--- src/rtl/or3_mon_pkg.sv ---
// Shared types and helpers for the OR3 activity monitor: FSM states,
// default widths and the saturating increment used by every counter.
package or3_mon_pkg;

  localparam int unsigned CNT_W_DEF = 16;
  localparam int unsigned WIN_W_DEF = 16;

  typedef enum logic [1:0] {
    ST_IDLE,
    ST_MEASURE,
    ST_DONE
  } mon_state_e;

  // Counters up to 32 bits wide share these helpers; callers cast to their width.
  function automatic logic [31:0] sat_inc(input logic [31:0] val, input logic inc,
                                          input int unsigned width);
    logic [31:0] max_v;
    max_v = 32'hFFFF_FFFF >> (32 - width);
    if (inc && (val < max_v)) return val + 32'd1;
    return val;
  endfunction

  function automatic logic sat_hit(input logic [31:0] val, input logic inc,
                                   input int unsigned width);
    logic [31:0] max_v;
    max_v = 32'hFFFF_FFFF >> (32 - width);
    return inc && (val >= max_v);
  endfunction

endpackage

--- src/rtl/or3_mon_sync.sv ---
// Multi-flop synchroniser for one asynchronous bit; SYNC_STAGES must be >= 2.
module or3_mon_sync #(
  parameter int unsigned SYNC_STAGES = 2
) (
  input  logic clk_i,
  input  logic rst_i,
  input  logic d_i,
  output logic q_o
);

  logic [SYNC_STAGES-1:0] sync_q;

  always_ff @(posedge clk_i) begin
    if (rst_i) sync_q <= '0;
    else       sync_q <= {sync_q[SYNC_STAGES-2:0], d_i};
  end

  assign q_o = sync_q[SYNC_STAGES-1];

endmodule

--- src/rtl/or3_activity_monitor.sv ---
// Counts synchronised rise/fall transitions of the OR3 gate output over a
// programmable window. Optional OR3_FUNC_CHECK_EN adds a functional mismatch counter.
module or3_activity_monitor
  import or3_mon_pkg::*;
#(
  parameter int unsigned SYNC_STAGES = 2,
  parameter int unsigned CNT_W       = CNT_W_DEF,
  parameter int unsigned WIN_W       = WIN_W_DEF
) (
  input  logic             CLK,
  input  logic             RST,
  input  logic             Q_IN,
  input  logic             START,
  input  logic [WIN_W-1:0] WIN_LEN,
  input  logic             ACK,
  output logic             BUSY,
  output logic             DONE,
  output logic [CNT_W-1:0] RISE_CNT,
  output logic [CNT_W-1:0] FALL_CNT,
`ifdef OR3_FUNC_CHECK_EN
  input  logic             IN1_OBS,
  input  logic             IN2_OBS,
  input  logic             IN3_OBS,
  output logic [CNT_W-1:0] MISMATCH_CNT,
`endif
  output logic             OVF
);

  localparam logic [WIN_W-1:0] WIN_ONE = WIN_W'(1);

  mon_state_e       state_q, state_d;
  logic [WIN_W-1:0] win_q, win_d;
  logic [CNT_W-1:0] rise_q, rise_d;
  logic [CNT_W-1:0] fall_q, fall_d;
  logic             ovf_q, ovf_d;
  logic             q_s, prev_q;
  logic             rise, fall;

  or3_mon_sync #(.SYNC_STAGES(SYNC_STAGES)) u_sync_q (
    .clk_i(CLK), .rst_i(RST), .d_i(Q_IN), .q_o(q_s)
  );

  // prev tracks q_s in every state, which also covers loading it on START.
  always_ff @(posedge CLK) begin
    if (RST) prev_q <= 1'b0;
    else     prev_q <= q_s;
  end

  assign rise = q_s & ~prev_q;
  assign fall = ~q_s & prev_q;

`ifdef OR3_FUNC_CHECK_EN
  logic             in1_s, in2_s, in3_s, mism;
  logic [CNT_W-1:0] mm_q, mm_d;

  or3_mon_sync #(.SYNC_STAGES(SYNC_STAGES)) u_sync_in1 (
    .clk_i(CLK), .rst_i(RST), .d_i(IN1_OBS), .q_o(in1_s)
  );
  or3_mon_sync #(.SYNC_STAGES(SYNC_STAGES)) u_sync_in2 (
    .clk_i(CLK), .rst_i(RST), .d_i(IN2_OBS), .q_o(in2_s)
  );
  or3_mon_sync #(.SYNC_STAGES(SYNC_STAGES)) u_sync_in3 (
    .clk_i(CLK), .rst_i(RST), .d_i(IN3_OBS), .q_o(in3_s)
  );

  assign mism = q_s != (in1_s | in2_s | in3_s);

  always_ff @(posedge CLK) begin
    if (RST) mm_q <= '0;
    else     mm_q <= mm_d;
  end

  always_comb begin
    mm_d = mm_q;
    if (state_q == ST_IDLE && START)
      mm_d = '0;
    else if (state_q == ST_MEASURE)
      mm_d = CNT_W'(sat_inc(32'(mm_q), mism, CNT_W));
  end

  assign MISMATCH_CNT = mm_q;
`endif

  always_ff @(posedge CLK) begin
    if (RST) begin
      state_q <= ST_IDLE;
      win_q   <= '0;
      rise_q  <= '0;
      fall_q  <= '0;
      ovf_q   <= 1'b0;
    end else begin
      state_q <= state_d;
      win_q   <= win_d;
      rise_q  <= rise_d;
      fall_q  <= fall_d;
      ovf_q   <= ovf_d;
    end
  end

  always_comb begin
    state_d = state_q;
    win_d   = win_q;
    rise_d  = rise_q;
    fall_d  = fall_q;
    ovf_d   = ovf_q;
    unique case (state_q)
      ST_IDLE: begin
        if (START) begin
          rise_d = '0;
          fall_d = '0;
          ovf_d  = 1'b0;
          if (WIN_LEN != '0) begin
            win_d   = WIN_LEN;
            state_d = ST_MEASURE;
          end else begin
            state_d = ST_DONE;
          end
        end
      end
      ST_MEASURE: begin
        rise_d = CNT_W'(sat_inc(32'(rise_q), rise, CNT_W));
        fall_d = CNT_W'(sat_inc(32'(fall_q), fall, CNT_W));
        ovf_d  = ovf_q | sat_hit(32'(rise_q), rise, CNT_W)
                       | sat_hit(32'(fall_q), fall, CNT_W)
`ifdef OR3_FUNC_CHECK_EN
                       | sat_hit(32'(mm_q), mism, CNT_W)
`endif
                       ;
        win_d = win_q - WIN_ONE;
        if (win_q == WIN_ONE) state_d = ST_DONE;
      end
      ST_DONE: begin
        if (ACK) state_d = ST_IDLE;
      end
      default: state_d = ST_IDLE;
    endcase
  end

  assign BUSY     = (state_q == ST_MEASURE);
  assign DONE     = (state_q == ST_DONE);
  assign RISE_CNT = rise_q;
  assign FALL_CNT = fall_q;
  assign OVF      = ovf_q;

endmodule

--- config.mk ---
export PLATFORM = asap7
export DESIGN_NAME = or3_activity_monitor
export DESIGN_NICKNAME = d
export VERILOG_FILES = /design/src/rtl/or3_mon_pkg.sv /design/src/rtl/or3_mon_sync.sv /design/src/rtl/or3_activity_monitor.sv
export SDC_FILE = /design/constraint.sdc
export NUM_CORES = 1
export LEC_CHECK = 0
export CORE_MARGIN = 1.2
export CORE_UTILIZATION = 68
export CORNER = TC
export DETAILED_ROUTE_END_ITERATION = 10
export DONT_BUFFER_PORTS = 1
export GPL_ROUTABILITY_DRIVEN = 0
export PLACE_DENSITY = 0.95
export RECOVER_POWER = 25
export SYNTH_ARGS = -nofsm -noshare
export SYNTH_HDL_FRONTEND = slang
export SYNTH_HIERARCHICAL = 1
export SYNTH_MINIMUM_KEEP_SIZE = 0
export SYNTH_SLANG_ARGS = --single-unit
--- constraint.sdc ---
# times in ps, capacitances in fF
create_clock -name CLK -period 730 [get_ports CLK]
set_input_delay 109.5 -clock CLK [delete_from_list [all_inputs] [get_ports CLK]]
set_output_delay 109.5 -clock CLK [all_outputs]
set_load 10 [all_outputs]
Word level (Yosys, flattened, before mapping)
Cells that the tools add are included.
- multiplexer cells: 21
- add/subtract/negate cells: 3
- bitwise logic cells: 6
- reductions and logical operators: 12
- equal/unequal tests: 9
- $lt $le $gt $ge: 4
- operators with widths (kind ; count):
    $mux 16 ; 7
    $pmux 16 s2 ; 3
    $add 16x1->16 const B ; 2
    $ge 16x16->1 const B ; 2
    $lt 16x16->1 const B ; 2
    $eq 16x1->1 const B ; 1
    $reduce_bool 16->1 ; 1
    $sub 16x1->16 const B ; 1
    $reduce_and 3->1 ; 4
    $mux 2 ; 4
    $ne 2x1->1 const B ; 3
    $ne 2x2->1 const B ; 3
    $pmux 2 s3 ; 1
    $mux 1 ; 5
    $logic_and 1x1->1 ; 4
    $and 1x1->1 ; 2
    $eq 2x1->1 const B ; 1
    $eq 2x2->1 const B ; 1
    $logic_not 2->1 ; 1
    $not 1->1 ; 2
    $or 1x1->1 ; 2
    $pmux 1 s2 ; 1
    $reduce_and 2->1 ; 1
    $reduce_bool 2->1 ; 1
- bits in registers: 54
- output and inout port bits: 35

Longest topological paths before layout
Gate-level depths: netlist (run 1).
- depth in word-level cells: 7
- gate-level depth with buffers: 7

By module
Netlist (run 1), hierarchy kept.
- modules (own cells, without submodules) (module ; instances ; area each (um^2) ; cells an instance ; seq. area each (um^2)):
    or3_activity_monitor ; 1 ; 45.694 ; 383 ; 15.163
    or3_mon_sync ; 1 ; 0.919 ; 6 ; 0.583

Worst setup path before layout (run 1)
OpenSTA, ideal clock, no wires.
- path type: input-to-reg
- from: input WIN_LEN[5]
- to: register win_q[2]
- buffers on the path: 1
- stages on the path: 6
- path slack: 406.8 ps
- data arrival time: 302.7 ps
- cell sequence: OR4x1 > OR5x1 > OA31x2 > BUFx3 > NAND2x1 > AO32x1
- word-level cells in the longest chain between the ends: 3
- RTL lines (what ; line ; source):
    start: declaration ; or3_activity_monitor.sv:14 ; input logic [WIN_W-1:0] WIN_LEN,
    $reduce_bool 16->1 ; or3_activity_monitor.sv:112 ; if (WIN_LEN != '0) begin
    $ne 2x2->1 (no line) ; -- ;
    $reduce_and 3->1 (no line) ; -- ;
    end signal: assignment ; or3_activity_monitor.sv:93 ; win_q <= win_d;
    end: declaration ; or3_activity_monitor.sv:32 ; logic [WIN_W-1:0] win_q, win_d;
No other way between the ends.
A chain may end at the register's enable or synchronous reset.

Final worst setup path (run 1)
- from: register state_q[0]
- to: output BUSY
- word-level cells in the longest chain between the ends: 1
- RTL lines (what ; line ; source):
    start: declaration ; or3_activity_monitor.sv:31 ; mon_state_e state_q, state_d;
    start signal: assignment ; or3_activity_monitor.sv:92 ; state_q <= state_d;
    $eq 2x1->1 ; or3_activity_monitor.sv:139 ; assign BUSY = (state_q == ST_MEASURE);
    end: declaration ; or3_activity_monitor.sv:16 ; output logic BUSY,
No other way between the ends.

==> flow_metrics.tcl, run 1 <==
set metrics [dict create \
    cts_buffers 5 \
    drtPass1Iterations 4 \
    wl_per_cell_um 2.057 \
    criticalPathCategory "register to primary output" \
    relSlewSlack_pct 25.74 \
    worst_path_max_delay_cell "INVx1" \
    synth_top_area_cell "DFFHQNx1" \
    synth_cell_types 34 \
    port_buffers 0 \
    maxCapViolCount 0 \
    async_flop_share_pct 0 \
    cts_tree "done" \
    tightest_slew_ps 237.6 \
    vias_per_cell 8.070 \
    synthCells 389 \
    coreArea_um2 66.48 \
    layout-drive-gt1-share_pct 17.63 \
    finalPower_uw 174.7 \
    p_per_area_nw_per_um2 3652 \
    htree_levels 2 \
    setup_violations 0 \
    crit_fanout 27 \
    netlist.area_leader.share_pct 33.78 \
    synthFlopType "DFFHQNx1" \
    crit_chain "INVx1 > NAND2x1 > INVx1" \
    vias 3551 \
    chipWidth_um 10.68 \
    ant_nets 0 \
    finalWirelength_um 905 \
    critical_path.max_stage_delay_ps 152 \
    power_leakage_nw 39.00 \
    clk_latency_ps 61 \
    ctsResizeCount 0 \
    die-area_um2 114.0 \
    rrSetupSlack_ps 171 \
    syn-cell-area_um2 46.61 \
    diodes 0 \
    cts_hold_buf 0 \
    avgSynthCellArea_um2 0.1198 \
    grt_max_degree 31 \
    vdd_ir_drop_max_v 0.001200 \
    synthAdderAreaFrac_pct 0 \
    synth_xor_area_share_pct 1.032 \
    cts_root_buf "BUFx2" \
    ios 56 \
    status "finished clean" \
    critPathCaptureType "primary output" \
    syn_nets 410 \
    hold_slack_ps 36.43 \
    slew_violations 0 \
    synth_compound_area_share_pct 27.12 \
    grt_setup_unrepaired "no" \
    min_period_ps 607.2 \
    finalHoldViolations 0 \
    nFillCells 320 \
    fin_skew_ps 8.071 \
    grtUsageTotal_pct 9.772 \
    hold_path.class "primary input to register" \
    fin_util_pct 71.95 \
    synth_seq_area_share_pct 33.78 \
    initial_utilization_pct 70.11 \
    die_h_um 10.68 \
    worstSetupStartpointType "register" \
    crit_arrival_ps 498 \
    rows 30 \
    cts_setup_buffers 0 \
    grt.overflow.total 0 \
    fin_crit_sh_pct 83.17 \
    nNetsFinal 400 \
    drt_iter0_drc 137 \
    syn2layout_area_growth_pct 2.628 \
    clock_sinks 54 \
    grt_pass1_wl_um 1489 \
    ys_seq_elements 54 \
    yosys-top-cells-area "DFFHQNx1, AO21x1, AND3x1, INVx1, AOI21x1" \
    crit_top_cell "INVx1" \
    dp_hpwl_um 672.1 \
    setup_tns_ps 0 \
    max_freq_mhz 1647 \
    yosys_warnings 33 \
    cts.path.max_buffers 2 \
    synth_comb_area_leader "simple AND/OR/NAND/NOR gates" \
    critPathRequiredTime_ps 621 \
    synth-simple-area-share_pct 30.06 \
    drcViolationCount 0 \
    clk_pin_slew_ps 46 \
    grt_pass1_vias 3284 \
]
-- synthesized netlist by cell type, drive strengths merged (2+ instances only) --
| cell type | n |
|---|---|
| AND2 | 17 |
| AND3 | 29 |
| AND4 | 13 |
| AND5 | 5 |
| AO21 | 38 |
| AO22 | 2 |
| AO32 | 9 |
| AOI21 | 15 |
| AOI211 | 5 |
| AOI221 | 3 |
| BUF | 17 |
| DFFHQN | 54 |
| INV | 56 |
| NAND2 | 13 |
| NOR2 | 19 |
| OA21 | 12 |
| OA211 | 9 |
| OAI21 | 15 |
| OR2 | 10 |
| OR3 | 12 |
| OR4 | 14 |
| OR5 | 14 |
| XNOR2 | 3 |
-- flip-flops by register name, indices dropped and copies added (netlist names) --
| register | flops |
|---|---|
| OVF | 1 |
| win_q | 16 |
| state_q | 2 |
| FALL_CNT | 16 |
| u_sync_q/sync_q | 2 |
| RISE_CNT | 16 |
| prev_q | 1 |
-- report_power, final --
part,internal [mW],switching (mW),leakage [nW],total (mW)
registers,0.0916,0.00514,12.0,0.0968
clock network,0.0166,0.0271,0.853,0.0436
logic,0.0149,0.0194,26.2,0.0343
-- placed cells by master (no fill, tap or decap), drive strengths merged, types with 14 or more instances in the layout --
cell,netlist,routed
OAI21,15,15
AO21,38,38
DFFHQN,54,54
OR5,14,14
NOR2,19,19
AND3,29,29
AOI21,15,15
AND2,17,17
INV,56,56
OR4,14,14
-- through the flow --
step	cell area, µm²	cells	setup WS [ps]
2_1_floorplan	46.61	389	406.8
3_3_place_gp	47.11	432	193.2
3_5_place_dp	47.11	432	181.7
4_1_cts	47.87	440	127.0
5_1_grt	47.84	440	98.65
6_report	47.84	440	122.8
-- worst paths after layout --
| kind | cells past startpoint | end | start |
|---|---|---|---|
| max reg2reg | 6 | win_q[3] | state_q[0] |
| max | 3 | BUSY | state_q[0] |
| min reg2reg | 1 | u_sync_q/sync_q[1] | u_sync_q/sync_q[0] |
| min | 1 | u_sync_q/sync_q[1] | RST |
-- final cells by class --
| cell class | instances | area (µm²) | area share (%) |
|---|---|---|---|
| clock buffers | 8 | 0.7582 | 1.585 |
| inverters | 56 | 2.449 | 5.120 |
| multi-input cells | 262 | 27.13 | 56.72 |
| flip-flops and latches | 54 | 15.75 | 32.92 |
| well taps | 60 | 1.750 | 3.657 |
-- critical path, delay by kind of cell, from the launching register on --
kind	cells	cell delay (ps)
buffers and inverters	2	212
and+or+nand+nor	1	119
DFF	1	102
-- kinds of logic (layout without fill, tap and decap cells) --
group / Yosys count / in the layout
xor+xnor: 3 / 3
buf+inv: 73 / 64
simple gates: 147 / 147
flops: 54 / 54
compound gates: 112 / 112
-- layer usage --
layer  GRT usage (%)  part of all wire (%)  vias to the layer above  wire (µm)
M4             3.838                    13                       42        117
M2             21.31                    34                     1871        310
M6                 0                     0                        0          0
M7                 0                     0                        -          0
M3             19.81                    48                      256        437
M5             2.493                   4.4                        0         40
M1                 -                     -                     1382          -
No activity file was read; power rests on OpenSTA's default activity.
==> run 2, diff against run 1 <==
Settings changed: ABC_AREA from default to 1, CORE_UTILIZATION 68 to 64, PLACE_DENSITY 0.95 to 0.91.
Clock period 730 ps to 610 ps, I/O delays scaled along.
==> run 2 against run 1 <==
- flip-flop and latch count stayed put
- via count is 4.4% higher
- utilization is 3.3 points lower
- sequential power up 52%
- clock skew shrank 0.75 ps
- synthesized cell count increased by 21%
- area after synthesis grew 16%
- critical endpoint is now RISE_CNT[3]
- highest routed layer unchanged
==> flow_metrics.tcl, run 2 <==
set metrics [dict create \
    status "finished clean" \
    grt.overflow.total 0 \
    synth_cell_types 30 \
    drt_iter0_drc 79 \
    drcViolationCount 0 \
    cts_tree "done" \
    use_m4_pct 3.225 \
    fin_crit_sh_pct 69.01 \
    finalWirelength_um 985 \
    clk_latency_ps 61 \
    cts_root_buf "BUFx2" \
    ant_nets 0 \
    postPlaceCellArea_um2 54.97 \
    grt_pass1_wl_um 1635 \
    crit_arrival_ps 482 \
    yosys-top-cells-area "DFFHQNx1, AOI21x1, NAND2x1, NOR2x1, INVx1" \
    layout-drive-gt1-share_pct 16.99 \
    rows 33 \
    grt_pass1_vias 3567 \
    synth_top_area_cell "DFFHQNx1" \
    final_common_cell "INVx1" \
    synth_seq_area_share_pct 29.16 \
    criticalPathCategory "register to register" \
    cts_setup_buffers 0 \
    fin_util_pct 68.62 \
    syn2layout_area_growth_pct 3.321 \
    ctsResizeCount 0 \
    vias_per_cell 6.979 \
    clk_pin_slew_ps 51 \
    finalPower_uw 412.5 \
    yosys.cell_count.top_type "NAND2x1" \
    syn_nets 491 \
    grt_setup_unrepaired "no" \
    wl_per_cell_um 1.855 \
    tightest_slew_ps 200.9 \
    diodes 0 \
    drtPass1Iterations 4 \
    ys_seq_elements 54 \
    critPathRequiredTime_ps 672 \
    cts_hold_buf 0 \
    p_per_area_nw_per_um2 7393 \
    multiInputGateArea_um2 33.71 \
    avgSynthCellArea_um2 0.1149 \
    max_freq_mhz 2376 \
    coreArea_um2 81.31 \
    setup_tns_ps 0 \
    ios 56 \
    final_area_um2 55.80 \
    hold_path.class "primary input to register" \
    htree_levels 2 \
    die_h_um 11.59 \
    cts.path.max_buffers 2 \
    setup_violations 0 \
    dp_hpwl_um 749.2 \
    syn-cell-area_um2 54.00 \
    grt_use_m3_pct 19.75 \
    yosys_warnings 33 \
    die-area_um2 134.2 \
    relSlewSlack_pct 37.23 \
    fin_skew_ps 7.325 \
    min_period_ps 421.0 \
    port_buffers 0 \
    vias 3706 \
    final_cell_mix "INVx1, NAND2x1, NOR2x1" \
    chipWidth_um 11.59 \
    grtUsagem2_pct 18.85 \
    synthFlopType "DFFHQNx1" \
    finalHoldViolations 0 \
    cts_buffers 5 \
    top_usage_layer "M3" \
    grt_max_degree 39 \
    worstSetupStartpointType "register" \
    vdd_ir_drop_max_v 0.003096 \
    clock_sinks 54 \
    nFillCells 418 \
    maxCapViolCount 0 \
    crit_fanout 26 \
    ff_latch_area_um2 15.75 \
    netlist.area_leader.share_pct 29.16 \
    yosys-top-cells-count "NAND2x1, NOR2x1, INVx1" \
    grtUsageTotal_pct 9.124 \
    synthCells 470 \
    power_leakage_nw 44.80 \
    initial_utilization_pct 66.41 \
    async_flop_share_pct 0 \
    slew_violations 0 \
    nNetsFinal 485 \
    critPathCaptureType "register" \
]
==> run 2: layout make-up <==
type,instances,share of cell area [%]
Clock buffer,7,1.568
Clock inverter,1,0.1307
Inverter,73,6.062
Multi-Input combinational cell,329,60.41
Sequential cell,54,28.22
Tap cell,66,3.449
Timing Repair Buffer,1,0.1568
==> run 2: power breakdown <==
| part | internal, mW | switching [mW] | leakage (nW) |
|---|---|---|---|
| Sequential | 0.130 | 0.0173 | 12.0 |
| Combinational | 0.0717 | 0.131 | 31.6 |
| Clock | 0.0269 | 0.0350 | 1.20 |
==> run 2: final timing paths <==
kind	startpoint	endpoint	slack, ps	cells past startpoint
setup / recovery	state_q[1]	RISE_CNT[3]	189	8
setup reg to reg	state_q[1]	RISE_CNT[3]	189	8
hold reg to reg	u_sync_q/sync_q[0]	u_sync_q/sync_q[1]	51	1
hold / removal	RST	u_sync_q/sync_q[1]	16	1
==> run 2: kinds of logic (layout without fill, tap and decap cells) <==
kind of cell           Yosys count  in the layout  synth area share, %
XOR/XNOR                         9              9                2.673
buffers and inverters           87             82                8.423
flip-flops                      54             54                29.16
AO/OA/AOI/OAI                  124            124                25.54
AND/OR/NAND/NOR                196            196                34.21
==> run 2: metrics by stage <==
step                setup slack (ps)  hold WS, ps  std cells
global route                   175.5        12.57        531
finish                         189.0        16.26        531
detailed placement             202.1        54.09        523
CTS                            194.9        16.32        531
floorplan                      306.1        52.22        470
global placement               200.8        52.86        523
==> run 2: critical path, cell delays in order, from the launching register on <==
cell,delay [ps]
DFFHQNx1,92
INVx3,23
NOR2x2,79
AND3x1,54
OAI21x1,48
NAND2x2,58
INVx4,28
NAND2x1,20
AOI21x1,15
==> run 2: metal layers <==
metal  wire [µm]  vias to the layer above  share of wire (%)
M6             0                        0                  0
M1             -                     1481                  -
M2           348                     1962                 35
M3           491                      219                 50
M7             0                        -                  0
M4           102                       44                 10
M5            43                        0                4.4
==> run 3, diff against run 2 <==
Clock period 610 ps to 390 ps, I/O delays scaled along.
==> run 3 against run 2 <==
- sequential share of layout area fell by 0.48 points
- final cell count is 3.0% higher
- wire length grew 0.81%
- count of clock-buffer cells in the layout down 2
- first-iteration DRC count grew 3.8%
- die area stayed put
- non-clock buffer count increased by 16
- global-route usage shrank 0.23 points
- critical endpoint unchanged
==> flow_metrics.tcl, run 3 (synthesized netlist as in run 2, its figures left out) <==
set metrics [dict create \
    crit_arrival_ps 400 \
    p_int_uw 336.3 \
    p_seq_share_pct 36.5 \
    fin_crit_sh_pct 90.72 \
    grt_pass1_wl_um 1596 \
    worst-path-stages 8 \
    hold_slack_ps 4.319 \
    port_buffers 0 \
    cts_buffers 5 \
    slew_violations 0 \
    cts.path.max_buffers 2 \
    p_comb_share_pct 51.3 \
    drtPass1Iterations 4 \
    fin_util_pct 69.80 \
    max_freq_mhz 2826 \
    sw_frac_of_total_pct 46.58 \
    coreArea_um2 81.31 \
    setup_slack_ps 36.19 \
    wl_per_cell_um 1.815 \
    vdd_ir_drop_max_v 0.003759 \
    path_buf_inv 2 \
    critPathRequiredTime_ps 436 \
    wl_m3_um 488 \
    p_per_area_nw_per_um2 11090 \
    grtUsageTotal_pct 8.890 \
    finalWirelength_um 993 \
    syn2layout_area_growth_pct 5.103 \
    nFillCells 411 \
    criticalPathCategory "register to register" \
    grt_pass1_vias 3615 \
    setup_violations 0 \
    final_area_um2 56.76 \
    ctsResizeCount 0 \
    critical_path.max_stage_delay_ps 68 \
    fin_cells 547 \
    status "finished clean" \
    rrSetupSlack_ps 36 \
    p_switching_uw 293.3 \
    power_leakage_nw 46.21 \
    setup_tns_ps 0 \
    whs_path_depth 2 \
    worstSetupStartpointType "register" \
    dp_slack_ps 58.42 \
    dp_hpwl_um 746.7 \
    crit_chain "INVx1 > AND3x1 > NAND2x2 > OAI21x1 > NAND2x2 > INVx4 > NAND2x1 > AOI21x1" \
    fin_skew_ps 7.431 \
    drcViolationCount 0 \
    min_period_ps 353.8 \
    crit_fanout 9 \
    die-area_um2 134.2 \
    clk_latency_ps 63 \
    rows 33 \
    pwr-share-clk_pct 12.2 \
    wl_m4_um 86 \
    layout-drive-gt1-share_pct 19.96 \
    clock_sinks 54 \
    final_cell_mix "INVx1, NAND2x1, NOR2x1" \
    cts_root_buf "BUFx2" \
    finalHoldViolations 0 \
    cts_tree "done" \
    die_h_um 11.59 \
    diodes 0 \
    m2Wirelength_um 377 \
    grt.overflow.total 0 \
    chipWidth_um 11.59 \
    worst_path_max_delay_cell "AND3x1" \
    initial_utilization_pct 66.41 \
    rr_worst_depth 8 \
    relSlewSlack_pct 37.73 \
    cp_top_family "simple AND/OR/NAND/NOR gates" \
    vias 3740 \
    crit_top_cell "NAND2x2" \
    place_inst 533 \
    tightest_slew_ps 199.3 \
    ios 56 \
    grt_setup_unrepaired "no" \
    htree_levels 2 \
    nNetsFinal 501 \
    maxCapViolCount 0 \
    critPathCaptureType "register" \
    vias_per_cell 6.837 \
    finalPower_uw 629.6 \
    ant_nets 0 \
    postPlaceCellArea_um2 55.84 \
    grt_max_degree 32 \
    clk_pin_slew_ps 56 \
    drt_iter0_drc 82 \
    hold_path.class "primary input to register" \
]
## run 3: layer usage
layer	up-vias	track usage [%]	share of wire, %
M5	0	2.411	4.1
M6	0	0	0
M7	-	0	0
M3	192	18.41	49
M2	1993	19.61	38
M1	1513	-	-
M4	42	2.692	8.7
## run 3: final timing paths
check	start	end
setup / recovery	RISE_CNT[2]	RISE_CNT[3]
hold / removal	RST	FALL_CNT[14]
setup reg to reg	RISE_CNT[2]	RISE_CNT[3]
hold reg to reg	u_sync_q/sync_q[0]	u_sync_q/sync_q[1]
## run 3: power by group through the flow
| stage | clock (mW) | sequential, mW | combinational, mW |
|---|---|---|---|
| final | 0.0770 | 0.230 | 0.323 |
| after CTS | 0.0770 | 0.230 | 0.322 |
| after global placement | 0 | 0.237 | 0.312 |
| after floorplan | 0 | 0.234 | 0.296 |
| after global routing | 0.0808 | 0.231 | 0.337 |
| after detailed placement | 0 | 0.238 | 0.317 |
## run 3: cell type report
type	count	area [µm²]	share of cell area [%]
Sequential cell	54	15.75	27.74
Clock inverter	3	0.3062	0.5394
Inverter	73	3.397	5.985
Tap cell	66	1.925	3.391
Clock buffer	5	0.3645	0.6422
Timing Repair Buffer	17	1.312	2.312
Multi-Input combinational cell	329	33.71	59.39
## run 3: worst register-to-register path: stages (launching register included)
cell and delay, ps:
DFFHQNx1 67, INVx1 62, AND3x1 68, NAND2x2 23
OAI21x1 26, NAND2x2 32, INVx4 29, NAND2x1 16
AOI21x1 14
## run 3: timing repair
action,4_1_cts,5_1_grt
hold endpoints to repair,32,0
hold buffers,6,0
setup buffers,0,0
